## config.mk

```make
export PLATFORM = ihp-sg13g2
export DESIGN_NAME = cacheline_arbiter_flat
export DESIGN_NICKNAME = d
export VERILOG_FILES = /design/src/rtl/cacheline_arbiter_if.sv /design/src/rtl/cacheline_arbiter.sv /design/src/flat_wrapper.sv
export SDC_FILE = /design/constraint.sdc
export NUM_CORES = 1
export LEC_CHECK = 0
export ABC_AREA = 1
export BUFFER_PORTS_ARGS = -buffer_cell sg13g2_buf_4
export CAP_MARGIN = 0
export CORE_AREA = 18 18 461 464
export DETAILED_ROUTE_END_ITERATION = 10
export DIE_AREA = 0 0 479 482
export MAX_ROUTING_LAYER = Metal4
export PLACE_DENSITY = 0.39
export SYNTH_ARGS = -nofsm -noshare
export SYNTH_HDL_FRONTEND = slang
export SYNTH_SLANG_ARGS = --single-unit
```

## constraint.sdc

```tcl
create_clock -name clk -period 1.4 [get_ports clk]
set_clock_uncertainty 0.15 [all_clocks]
set_input_delay 0.28 -clock clk [delete_from_list [all_inputs] [get_ports clk]]
set_output_delay 0.28 -clock clk [all_outputs]
set_load 0.05 [all_outputs]
```

## src/rtl/cacheline_arbiter_if.sv

```systemverilog
// Bundle of the icache, dcache and physical-memory burst ports around the arbiter.
interface cacheline_arbiter_if #(
    parameter int unsigned LINE_WIDTH = 256,
    parameter int unsigned ADDR_WIDTH = 32
);
    logic                  i_pmem_read;
    logic [ADDR_WIDTH-1:0] i_pmem_address;
    logic [LINE_WIDTH-1:0] i_pmem_rdata;
    logic                  i_pmem_resp;

    logic                  d_pmem_read;
    logic                  d_pmem_write;
    logic [ADDR_WIDTH-1:0] d_pmem_address;
    logic [LINE_WIDTH-1:0] d_pmem_wdata;
    logic [LINE_WIDTH-1:0] d_pmem_rdata;
    logic                  d_pmem_resp;

    logic                  pmem_read;
    logic                  pmem_write;
    logic [ADDR_WIDTH-1:0] pmem_address;
    logic [LINE_WIDTH-1:0] pmem_wdata;
    logic [LINE_WIDTH-1:0] pmem_rdata;
    logic                  pmem_resp;

    // Arbiter view.
    modport slave (
        input  i_pmem_read, i_pmem_address,
        input  d_pmem_read, d_pmem_write, d_pmem_address, d_pmem_wdata,
        input  pmem_rdata, pmem_resp,
        output i_pmem_rdata, i_pmem_resp,
        output d_pmem_rdata, d_pmem_resp,
        output pmem_read, pmem_write, pmem_address, pmem_wdata
    );

    // Caches plus physical memory view.
    modport master (
        output i_pmem_read, i_pmem_address,
        output d_pmem_read, d_pmem_write, d_pmem_address, d_pmem_wdata,
        output pmem_rdata, pmem_resp,
        input  i_pmem_rdata, i_pmem_resp,
        input  d_pmem_rdata, d_pmem_resp,
        input  pmem_read, pmem_write, pmem_address, pmem_wdata
    );
endinterface

```

## src/rtl/cacheline_arbiter.sv

```systemverilog
// Serialises icache/dcache line fills and writebacks onto one burst memory port.
module cacheline_arbiter #(
    parameter int unsigned LINE_WIDTH   = 256,
    parameter int unsigned ADDR_WIDTH   = 32,
    parameter bit          FIXED_D_PRIO = 1'b1
) (
    input  logic               clk,
    input  logic               rst,
    cacheline_arbiter_if.slave bus,
    output logic               busy
);
    typedef enum logic [1:0] {
        IDLE    = 2'd0,
        SERVE_I = 2'd1,
        SERVE_D = 2'd2,
        RELEASE = 2'd3
    } state_t;

    typedef struct packed {
        logic                  write;
        logic [ADDR_WIDTH-1:0] addr;
        logic [LINE_WIDTH-1:0] wdata;
    } req_t;

    state_t state, state_nxt;
    req_t   lat, lat_nxt;
    logic   last_d, last_d_nxt;
    logic   pmem_read_q, pmem_write_q, busy_q;
    logic   pmem_read_nxt, pmem_write_nxt;
    logic   i_req_c, d_req_c, grant_d_c;
    logic   i_resp_c, d_resp_c;

    assign i_req_c = bus.i_pmem_read;
    assign d_req_c = bus.d_pmem_read | bus.d_pmem_write;

    // D wins when alone, under fixed priority, or on a tie when I was served last.
    assign grant_d_c = d_req_c & (~i_req_c | FIXED_D_PRIO | ~last_d);

    // Next-state, request latching and completion routing.
    always_comb begin
        state_nxt  = state;
        lat_nxt    = lat;
        last_d_nxt = last_d;
        i_resp_c   = 1'b0;
        d_resp_c   = 1'b0;
        case (state)
            IDLE: begin
                if (grant_d_c) begin
                    // Read+write together is illegal; it is served as a write.
                    lat_nxt    = '{write: bus.d_pmem_write, addr: bus.d_pmem_address,
                                   wdata: bus.d_pmem_wdata};
                    last_d_nxt = 1'b1;
                    state_nxt  = SERVE_D;
                end else if (i_req_c) begin
                    lat_nxt    = '{write: 1'b0, addr: bus.i_pmem_address, wdata: '0};
                    last_d_nxt = 1'b0;
                    state_nxt  = SERVE_I;
                end
            end
            SERVE_I: begin
                if (bus.pmem_resp) begin
                    i_resp_c  = 1'b1;
                    state_nxt = RELEASE;
                end
            end
            SERVE_D: begin
                if (bus.pmem_resp) begin
                    d_resp_c  = 1'b1;
                    state_nxt = RELEASE;
                end
            end
            RELEASE: state_nxt = IDLE;
            default: state_nxt = IDLE;
        endcase
        pmem_read_nxt  = ((state_nxt == SERVE_I) || (state_nxt == SERVE_D)) && !lat_nxt.write;
        pmem_write_nxt = ((state_nxt == SERVE_I) || (state_nxt == SERVE_D)) &&  lat_nxt.write;
    end

    // State, latched request and registered memory strobes.
    always_ff @(posedge clk) begin
        if (rst) begin
            state        <= IDLE;
            lat          <= '0;
            last_d       <= 1'b0;
            pmem_read_q  <= 1'b0;
            pmem_write_q <= 1'b0;
            busy_q       <= 1'b0;
        end else begin
            state        <= state_nxt;
            lat          <= lat_nxt;
            last_d       <= last_d_nxt;
            pmem_read_q  <= pmem_read_nxt;
            pmem_write_q <= pmem_write_nxt;
            busy_q       <= (state_nxt != IDLE);
        end
    end

    assign bus.pmem_read    = pmem_read_q;
    assign bus.pmem_write   = pmem_write_q;
    assign bus.pmem_address = lat.addr;
    assign bus.pmem_wdata   = lat.wdata;
    assign bus.i_pmem_resp  = i_resp_c;
    assign bus.d_pmem_resp  = d_resp_c;
    assign bus.i_pmem_rdata = bus.pmem_rdata;
    assign bus.d_pmem_rdata = bus.pmem_rdata;
    assign busy             = busy_q;
endmodule

```

## src/flat_wrapper.sv

```systemverilog
// flat-port wrapper written by rule: the top's interface ports become plain ports
module cacheline_arbiter_flat 
#(
    parameter int unsigned LINE_WIDTH   = 256,
    parameter int unsigned ADDR_WIDTH   = 32,
    parameter bit          FIXED_D_PRIO = 1'b1
)
  (clk, rst, busy, bus_i_pmem_read, bus_i_pmem_address, bus_d_pmem_read, bus_d_pmem_write, bus_d_pmem_address, bus_d_pmem_wdata, bus_pmem_rdata, bus_pmem_resp, bus_i_pmem_rdata, bus_i_pmem_resp, bus_d_pmem_rdata, bus_d_pmem_resp, bus_pmem_read, bus_pmem_write, bus_pmem_address, bus_pmem_wdata);
  cacheline_arbiter_if #(.LINE_WIDTH(LINE_WIDTH), .ADDR_WIDTH(ADDR_WIDTH)) bus_i ();
  input  logic clk;
  input  logic rst;
  output logic busy;
  input wire logic [$bits(bus_i.i_pmem_read)-1:0] bus_i_pmem_read;
  input wire logic [$bits(bus_i.i_pmem_address)-1:0] bus_i_pmem_address;
  input wire logic [$bits(bus_i.d_pmem_read)-1:0] bus_d_pmem_read;
  input wire logic [$bits(bus_i.d_pmem_write)-1:0] bus_d_pmem_write;
  input wire logic [$bits(bus_i.d_pmem_address)-1:0] bus_d_pmem_address;
  input wire logic [$bits(bus_i.d_pmem_wdata)-1:0] bus_d_pmem_wdata;
  input wire logic [$bits(bus_i.pmem_rdata)-1:0] bus_pmem_rdata;
  input wire logic [$bits(bus_i.pmem_resp)-1:0] bus_pmem_resp;
  output wire logic [$bits(bus_i.i_pmem_rdata)-1:0] bus_i_pmem_rdata;
  output wire logic [$bits(bus_i.i_pmem_resp)-1:0] bus_i_pmem_resp;
  output wire logic [$bits(bus_i.d_pmem_rdata)-1:0] bus_d_pmem_rdata;
  output wire logic [$bits(bus_i.d_pmem_resp)-1:0] bus_d_pmem_resp;
  output wire logic [$bits(bus_i.pmem_read)-1:0] bus_pmem_read;
  output wire logic [$bits(bus_i.pmem_write)-1:0] bus_pmem_write;
  output wire logic [$bits(bus_i.pmem_address)-1:0] bus_pmem_address;
  output wire logic [$bits(bus_i.pmem_wdata)-1:0] bus_pmem_wdata;
  assign bus_i.i_pmem_read = bus_i_pmem_read;
  assign bus_i.i_pmem_address = bus_i_pmem_address;
  assign bus_i.d_pmem_read = bus_d_pmem_read;
  assign bus_i.d_pmem_write = bus_d_pmem_write;
  assign bus_i.d_pmem_address = bus_d_pmem_address;
  assign bus_i.d_pmem_wdata = bus_d_pmem_wdata;
  assign bus_i.pmem_rdata = bus_pmem_rdata;
  assign bus_i.pmem_resp = bus_pmem_resp;
  assign bus_i_pmem_rdata = bus_i.i_pmem_rdata;
  assign bus_i_pmem_resp = bus_i.i_pmem_resp;
  assign bus_d_pmem_rdata = bus_i.d_pmem_rdata;
  assign bus_d_pmem_resp = bus_i.d_pmem_resp;
  assign bus_pmem_read = bus_i.pmem_read;
  assign bus_pmem_write = bus_i.pmem_write;
  assign bus_pmem_address = bus_i.pmem_address;
  assign bus_pmem_wdata = bus_i.pmem_wdata;
  cacheline_arbiter #(.LINE_WIDTH(LINE_WIDTH), .ADDR_WIDTH(ADDR_WIDTH), .FIXED_D_PRIO(FIXED_D_PRIO)) u_core (.clk(clk), .rst(rst), .bus(bus_i), .busy(busy));
endmodule
```

==> key figures, run 1 <==
Status
  – Status: completed

Floorplanning
  – Die X: 479 um
  – Row cnt: 117
  – Tap cells: 0
  – Die area: 230900 sq um
  – Die Span Y: 482 um
  – Io pins: 1387
  – Starting Density: 0.1445
  – Core area: 195700 sq um

Yosys
  – Ys flop type: dfrbpq_1
  – Synth area leader: dfrbpq_1
  – Area contributors post-synth: dfrbpq_1 51%, buf_1 21%, a22oi_1 11%
  – Yosys warns: 1
  – Seq cells post-synth: 294
  – Fraction of post-synthesis cell area in the top cell type by area: 0.5094
  – Syn_area_per_cell: 15.25 sq um
  – Cells after synthesis: 1855
  – Count leader, synth: buf_1
  – Netlist cell types: 19
  – Post-Syn Area: 28280 sq um
  – Post-synth top cells: 834 x buf_1, 294 x dfrbpq_1, 288 x a22oi_1
  – Seq/Total Area, Yosys: 0.5094

Detailed routing
  – Total Wirelength: 126000 um
  – Drt drc: 0
  – TritonRoute pass-1 iters: 4
  – Wire per inst: 52.23 um
  – Via count: 13090
  – Via-per-instance ratio: 5.425
  – Initial DRC count: 468
  – Routed Antenna Nets: 0

GRT
  – Gr usage total: 0.09372
  – Metal4 Use GR: 0.001952
  – Metal2 Usage GRT: 0.1264
  – Vias in the first global route: 14660
  – Busiest layer in global routing: Metal3
  – Global-route wire length before repair: 161300 um
  – Initial antenna violation count: 0
  – Largest net degree at the start of global routing: 9
  – GRT overflow: 0
  – Routing usage on Metal3: 0.1409

Pwr
  – Lkg Pwr: 10010 nW
  – Clock network fraction of total power: 0.313
  – Combinational Power Share: 0.197
  – Maximum vdd ir drop: 0.01883 V
  – Switching Fraction: 0.2287
  – Sequential share of power: 0.491
  – Internal: 19.67 mW
  – Power density over cell area: 620.8 nW/um^2
  – Final Total Pwr: 25.52 mW
  – Psw: 5.838 mW

Critical path
  – Cells along the critical path: buf_4 > nor2_2 > buf_2 > nand2_1 > inv_2 > buf_8 > buf_1 > a22oi_1 > dlygate4sd3_1 > a21oi_1
  – CP max-delay cell: dlygate4sd3_1
  – Reg2reg start: u_core.state[1]$_SDFF_PP0_
  – CP Class: in2reg
  – R2r endpoint: u_core.bus.pmem_wdata[79]$_SDFFE_PP0P_
  – Slack of the worst reg-to-reg path: 110 ps
  – FF-to-FF path depth: 8
  – Worst path max stage delay: 390 ps
  – Worst Setup End Kind: register
  – Worst EP arrival: 1390 ps
  – Max FO, Critical Path: 7
  – Startpoint Class: input pin
  – CP required: 1410 ps

CTS
  – Root buf cell: buf_16
  – CTS tree: built
  – Clk slew on worst S/H paths: 30 ps
  – Number of buffers created by CTS: 46
  – Clock sink total: 294
  – CTS HTree Levels: 3
  – CTS Buffer Depth: 3
  – Clock latency on the worst-skew pair: 290 ps

Hold path
  – Hold endpoint: u_core.bus.pmem_address[24]$_SDFFE_PP0P_
  – Hold path start: bus_i_pmem_address[24]
  – Hold Crit Class: in2reg
  – Worst hold path depth: 3

Place
  – DP Area: 34020 sq um
  – GPL Wtd Cong: 0.7564
  – Count of input and output buffers: 618
  – DP HPWL: 107700 um
  – Setup WS pre-CTS: -35.87 ps

Timing
  – Worst hold margin: 81.80 ps
  – Final setup fails: 0
  – Tmin final: 1379 ps
  – PnR worst setup slack: 20.85 ps
  – Max-fanout violation count: 0
  – Final hold vios: 0
  – Slew HR: 0.9288
  – RSZ-0062 raised after global routing: yes
  – Worst Tran Pin Value: 178.4 ps
  – Final worst path period share: 0.9851
  – Fmax: 725.1 MHz
  – Slew Limit Fails: 0

Cells and area
  – Fill cells: 13750
  – Layout cell share with drive strength beyond 1: 0.3350
  – Area occupied by registers: 14400 sq um
  – Design area: 41110 sq um
  – Area grow syn2layout: 45.33%
  – Area of the multi-input gates: 5893 sq um
  – Ant diodes: 0
  – Nets: 2991

Run
  – Maximum capacitance violations: 0
## power groups by stage
stage,clock network [mW],registers (mW),logic [mW]
after global placement,0,12.6,4.48
after floorplan,0,12.5,4.39
final,7.98,12.5,5.02
after detailed placement,0,12.6,4.46
after global routing,8.57,12.6,5.37
after CTS,8.21,12.5,5.03
## cell families after synthesis
family,after synthesis,synth area share
AOI/OAI and AO/OA,354,0.1317
DFF,294,0.5094
and+or+nand+nor,293,0.07624
buffers and inverters,913,0.2824
other,1,0.0002567
## registers in the layout, summed over array words and instances (netlist names)
name and flops:
u_core.bus.pmem_read 1, u_core.state 2, u_core.lat 1, u_core.bus.pmem_write 1, u_core.busy 1, u_core.bus.pmem_wdata 256, u_core.bus.pmem_address 32
## metrics by stage
stage               TNS (ps)    util  std cells
floorplan                  0       -       2148
global placement      -753.0  0.1738       2072
detailed placement     -1124  0.1738       2072
CTS                        0  0.2091       2407
global route          -43.28  0.2100       2412
finish                     0  0.2100       2412
## placed cells by master, fill, tap and decap left out, types with 34 or more instances in the layout
master,netlist,layout
a21oi_1,34,34
a22oi_1,288,288
buf_1,834,82
buf_16,22,51
buf_2,6,48
buf_4,16,647
buf_8,25,50
dfrbpq_1,294,293
dlygate4sd3_1,0,287
nor2_1,265,264
tiehi,1,294
## critical path: cells and delay by family
| kind | cells | cell delay (ps) |
|---|---|---|
| compound gates | 2 | 140 |
| buf+inv | 6 | 790 |
| simple gates | 2 | 170 |
## how the worst max path moves through the flow
stage / startpoint / endpoint / slack [ps] / depth (start not counted)
6_report: bus_d_pmem_read / u_core.bus.pmem_address[21]$_SDFFE_PP0P_ / 20 / 10
5_1_grt: u_core.state[0]$_SDFF_PP0_ / bus_i_pmem_resp / -30 / 4
4_1_cts: u_core.state[1]$_SDFF_PP0_ / bus_i_pmem_resp / 0.6 / 5
3_5_place_dp: bus_d_pmem_write / u_core.bus.pmem_wdata[174]$_SDFFE_PP0P_ / -40 / 8
3_3_place_gp: bus_d_pmem_write / u_core.bus.pmem_wdata[139]$_SDFFE_PP0P_ / -40 / 8
2_1_floorplan: bus_pmem_resp / u_core.bus.pmem_write$_SDFF_PP0_ / 210 / 7
## timing repair
item	4_1_cts	5_1_grt
setup buffers	1	1
cloned	0	0
gates resized for setup	8	15
pin swaps	1	3
endpoints found under the setup margin	2	97
hold buffers	283	4
endpoints found under the hold margin	269	4
## layout make-up
class / instances / share of cell area
sequential: 294 / 0.3504
clock inverter: 2 / 0.0002648
timing repair buffer: 1116 / 0.3984
multi-input combinational: 647 / 0.1434
tie: 294 / 0.05191
clock buffer: 49 / 0.05407
inverter: 10 / 0.001545
## metal layers
layer | wire length, um | share of wire
Metal4 | 1015 | 0.0081
Metal5 | 0 | 0
Metal2 | 53320 | 0.42
Metal3 | 71630 | 0.57
Power figures use the tool's default switching activity.
==> run 2: changes to the inputs <==
BUFFER_PORTS_ARGS = unset   (was -buffer_cell sg13g2_buf_4)
CORE_AREA = 18 18 458 461   (was 18 18 461 464)
DIE_AREA = 0 0 476 479   (was 0 0 479 482)
DONT_BUFFER_PORTS = 1   (was unset)
PLACE_DENSITY = 0.31   (was 0.39)
==> key figures, run 2 (same netlist as run 1, synthesis figures left out) <==
CTS
  – CTS Buffer Depth: 3
  – Number of buffers created by CTS: 46
  – Clock sink total: 294
  – Root buf cell: buf_16
  – Clock latency on the worst-skew pair: 280 ps
  – Clk slew on worst S/H paths: 30 ps
  – CTS HTree Levels: 3
  – CTS tree: built

Critical path
  – Startpoint Class: input pin
  – Max FO, Critical Path: 8
  – CP Class: in2reg
  – Worst Setup End Kind: register
  – Worst EP arrival: 1380 ps
  – CP max-delay cell: dlygate4sd3_1
  – Worst path max stage delay: 400 ps
  – CP required: 1410 ps
  – Cell mode on critical path: buf_8
  – Cells along the critical path: nor2_2 > nand2_2 > inv_4 > buf_8 > buf_8 > a22oi_1 > dlygate4sd3_1 > a21oi_1

GRT
  – Initial antenna violation count: 1
  – Global-route wire length before repair: 141900 um
  – Largest net degree at the start of global routing: 260
  – GRT overflow: 0
  – Gr usage total: 0.08374
  – Vias in the first global route: 11860

Place
  – GPL Wtd Cong: 0.8125
  – Setup WS pre-CTS: -183.2 ps
  – Count of input and output buffers: 0
  – DP HPWL: 91400 um

Cells and area
  – Nets: 2344
  – Fill cells: 13710
  – Layout cell share with drive strength beyond 1: 0.09751
  – Max FFs per register: 256
  – Area grow syn2layout: 13.02%
  – Layout Utilization: 0.1658
  – Most frequent cells in the layout: 315 x dlygate4sd3_1, 294 x tiehi, 293 x dfrbpq_1
  – Commonest non-fill, non-tap cell in the layout: dlygate4sd3_1

Run
  – Maximum capacitance violations: 0

Timing
  – Setup TNS: 0 ps
  – Slew HR: 0.8424
  – Worst Tran Pin Value: 395.2 ps
  – Tmin final: 1375 ps
  – Worst hold margin: -49.88 ps
  – Max-fanout violation count: 1
  – PnR worst setup slack: 25.42 ps
  – Fmax: 727.5 MHz
  – Final setup fails: 0
  – Final hold vios: 35
  – Final worst path period share: 0.9818
  – Slew Limit Fails: 0
  – RSZ-0062 raised after global routing: yes

Floorplanning
  – Tap cells: 0
  – Die Span Y: 479 um
  – Row cnt: 116
  – Core area: 192800 sq um
  – Die area: 228000 sq um
  – Die X: 476 um
  – Io pins: 1387
  – Starting Density: 0.1467

Pwr
  – Clock network fraction of total power: 0.330
  – Sequential share of power: 0.572
  – Lkg Pwr: 10290 nW
  – Switching Fraction: 0.2283
  – Maximum vdd ir drop: 0.008116 V
  – Combinational Power Share: 0.099
  – Internal: 18.59 mW
  – Psw: 5.502 mW
  – Power density over cell area: 754.0 nW/um^2

Hold path
  – Hold Crit Class: in2reg

Detailed routing
  – Via count: 10950
  – Drt drc: 0
  – Initial DRC count: 438
  – Via-per-instance ratio: 6.205
  – Total Wirelength: 111500 um
  – TritonRoute pass-1 iters: 6
  – Wire per inst: 63.17 um
  – Routed Antenna Nets: 0

Status
  – Failing checks: negative hold slack, max-fanout violations
  – Status: finished with violations
-- run 2: critical path: cells and delay by family --
kind | cells | cell delay [ps]
buffers and inverters | 4 | 670
AO/OA/AOI/OAI | 2 | 130
AND/OR/NAND/NOR | 2 | 290
-- run 2: power groups by stage --
stage	logic, mW	registers [mW]	clock network, mW
after floorplan	4.39	12.5	0
after global placement	1.63	13.9	0
after detailed placement	1.65	13.9	0
after CTS	2.25	13.8	8.16
after global routing	2.60	13.9	8.51
final	2.38	13.8	7.95
-- run 2: layer usage --
metal   vias to the layer above  routed length, um  global-route usage  share of wire
Metal1                     5171                  -                   -              -
Metal2                     5618              41880              0.1001           0.38
Metal3                      163              68900              0.1364           0.62
Metal4                        0                718            0.001296         0.0064
Metal5                        -                  0                   -              0
-- run 2: through the flow --
stage | cells | total power [mW] | instance area [sq um]
after floorplan | 2148 | 16.86 | 30410
after global placement | 1394 | 15.54 | 24280
after detailed placement | 1396 | 15.55 | 24290
after CTS | 1738 | 24.21 | 31350
after global routing | 1765 | 24.97 | 31970
final | 1765 | 24.11 | 31970
-- run 2: worst paths after layout --
check	cells after the start	from	slack (ps)	end
worst min-delay path	1	rst	-50	u_core.bus.pmem_wdata[30]$_SDFFE_PP0P_
worst max register to register	8	u_core.state[1]$_SDFF_PP0_	90	u_core.bus.pmem_wdata[240]$_SDFFE_PP0P_
worst min register to register	2	u_core.bus.pmem_wdata[83]$_SDFFE_PP0P_	180	u_core.bus.pmem_wdata[83]$_SDFFE_PP0P_
worst max-delay path	8	bus_d_pmem_write	30	u_core.bus.pmem_address[4]$_SDFFE_PP0P_
-- run 2: repair_timing --
action	4_1_cts	5_1_grt
setup buffers	2	2
hold buffers	290	25
endpoints found under the hold margin	288	31
resized for setup	18	40
pin swaps	1	5
endpoints found under the setup margin	54	150
-- run 2: area by class of cell --
cell class,instances,area [sq um],share of cell area
multi-input cells,647,5902,0.1846
diodes,1,5.443,0.0001703
inverters,10,74.39,0.002327
clock buffers,49,2223,0.06953
flip-flops and latches,294,14400,0.4506
tie cells,294,2134,0.06675
clock inverters,1,7.258,0.0002270
repair buffers,469,7218,0.2258
==> run 3: changes to the inputs <==
ABC_AREA = unset   (was 1)
CORE_AREA = 18 18 454 457   (was 18 18 458 461)
DIE_AREA = 0 0 472 475   (was 0 0 476 479)
PLACE_DENSITY = 0.32   (was 0.31)
==> key figures, run 3 <==
Floorplanning
  – Core area: 189300 sq um
  – Die Span Y: 475 um
  – Tap cells: 0
  – Row cnt: 115
  – Die X: 472 um
  – Starting Density: 0.1559
  – Io pins: 1387
  – Die area: 224200 sq um

Yosys
  – Count leader, synth: buf_1
  – Synth area leader: dfrbpq_1
  – Post-Syn Area: 29490 sq um
  – Area contributors post-synth: dfrbpq_1 49%, buf_1 20%, a21o_1 11%
  – Post-synth top cells: 813 x buf_1, 294 x dfrbpq_1, 256 x a21o_1, 256 x and2_1, 69 x a21oi_1
  – Netlist cell types: 25
  – Ys flop type: dfrbpq_1
  – Syn_area_per_cell: 15.93 sq um
  – Fraction of post-synthesis cell area in the top cell type by area: 0.4883
  – Yosys warns: 1
  – Cells after synthesis: 1851
  – Seq cells post-synth: 294
  – Seq/Total Area, Yosys: 0.4883

GRT
  – Largest net degree at the start of global routing: 31
  – Global-route wire length before repair: 145300 um
  – GRT overflow: 0
  – Initial antenna violation count: 8
  – Gr usage total: 0.08905
  – Vias in the first global route: 11710

Status
  – Failing checks: negative setup slack
  – Status: finished with violations

Timing
  – Tmin final: 1462 ps
  – Fmax: 684.2 MHz
  – RSZ-0062 raised after global routing: yes
  – Worst Tran Pin Value: 394.8 ps
  – Setup TNS: -159.2 ps
  – Final setup fails: 7
  – Final worst path period share: 1.044
  – Slew HR: 0.8425
  – PnR worst setup slack: -61.57 ps
  – Max-fanout violation count: 0
  – Worst hold margin: 18.33 ps
  – Slew Limit Fails: 0
  – Final hold vios: 0

Critical path
  – Worst Setup End Kind: register
  – Worst path max stage delay: 400 ps
  – Worst EP arrival: 1480 ps
  – Cells along the critical path: nor2_1 > buf_2 > buf_2 > and3_1 > a21oi_1 > dlygate4sd3_1 > a21oi_1
  – CP Class: in2reg
  – Max FO, Critical Path: 8
  – CP required: 1420 ps
  – Startpoint Class: input pin
  – CP max-delay cell: dlygate4sd3_1

Cells and area
  – Commonest non-fill, non-tap cell in the layout: dlygate4sd3_1
  – Max FFs per register: 256
  – Area of the multi-input gates: 7165 sq um
  – Layout cell share with drive strength beyond 1: 0.1132
  – Fill cells: 13310
  – Design area: 34710 sq um
  – Most frequent cells in the layout: 309 x dlygate4sd3_1, 294 x tiehi, 293 x dfrbpq_1
  – Area grow syn2layout: 17.67%
  – Area occupied by registers: 14400 sq um
  – Nets: 2382

CTS
  – Root buf cell: buf_16
  – Clock latency on the worst-skew pair: 290 ps
  – CTS Buffer Depth: 3
  – Number of buffers created by CTS: 46
  – CTS HTree Levels: 3
  – Clock sink total: 294
  – Clk slew on worst S/H paths: 30 ps
  – CTS tree: built

Pwr
  – Maximum vdd ir drop: 0.008667 V
  – Lkg Pwr: 9951 nW
  – Power density over cell area: 704.1 nW/um^2
  – Final Total Pwr: 24.44 mW

Detailed routing
  – Via-per-instance ratio: 5.960
  – Via count: 10790
  – Initial DRC count: 477
  – Total Wirelength: 116900 um
  – Wire per inst: 64.60 um
  – Routed Antenna Nets: 0
  – TritonRoute pass-1 iters: 7
  – Drt drc: 0

Place
  – DP HPWL: 98730 um
  – Setup WS pre-CTS: -535.1 ps
  – DP Area: 25350 sq um
  – GPL Wtd Cong: 0.7346
  – Count of input and output buffers: 0

Run
  – Maximum capacitance violations: 0

Hold path
  – Hold Crit Class: in2reg
[run 3: changes by cell type after synthesis, sizes merged, moves of 20 or more]
cell,change
a21o,+256
a21oi,+36
a22oi,-286
and2,+256
and3,+32
buf,-20
nor2,-261
[run 3: path summary, 6_finish.rpt]
kind,from,to,slack [ps],cells past startpoint
setup / recovery,bus_d_pmem_write,u_core.bus.pmem_address[17]$_SDFFE_PP0P_,-60,7
hold / removal,bus_i_pmem_read,u_core.busy$_SDFF_PP0_,20,2
setup reg to reg,u_core.state[1]$_SDFF_PP0_,u_core.bus.pmem_wdata[99]$_SDFFE_PP0P_,10,9
hold reg to reg,u_core.lat[288]$_SDFF_PP0_,u_core.bus.pmem_read$_SDFF_PP0_,210,3
[run 3: cell type report]
type | instances | area share
Inverter | 5 | 0.001202
Tie cell | 294 | 0.06148
Sequential cell | 294 | 0.4150
Clock inverter | 1 | 0.0002091
Clock buffer | 49 | 0.06404
Antenna cell | 8 | 0.001255
Timing Repair Buffer | 491 | 0.2503
Multi-Input combinational cell | 668 | 0.2065
[run 3: per-layer routing]
layer   GRT usage  part of all wire  vias to the layer above  wire length [um]
Metal1          -                 -                     5040                 -
Metal2     0.1241              0.43                     5369             50470
Metal3     0.1192              0.51                      379             59320
Metal4    0.01620             0.061                        0              7122
Metal5          -                 0                        -                 0
[run 3: repair_timing]
action / 4_1_cts / 5_1_grt
cloned: 0 / 0
setup buffers: 20 / 15
pin swaps: 23 / 13
resized for setup: 110 / 94
hold endpoints to repair: 280 / 11
setup endpoints to repair: 198 / 185
hold buffers: 297 / 12
[run 3: logic make-up after synthesis]
logic type / share of synthesized area
buf+inv: 0.2702
simple gates: 0.09806
compound gates: 0.1431
other cells: 0.0002461
flops: 0.4883
[run 3: report_power, final]
group / switching (mW) / total [mW] / internal (mW)
Sequential: 1.69 / 14.0 / 12.3
Combinational: 0.922 / 2.45 / 1.53
Clock: 2.88 / 7.99 / 5.10
[run 3: metrics by stage]
stage | util | cells
2_1_floorplan | - | 2144
3_3_place_gp | 0.1339 | 1408
5_1_grt | 0.1834 | 1810
3_5_place_dp | 0.1339 | 1410
6_report | 0.1834 | 1810
4_1_cts | 0.1764 | 1777
[run 3: critical path: cells and delay by family]
kind / cells / cell delay (ps)
compound gates: 2 / 110
buf+inv: 3 / 770
simple gates: 2 / 320
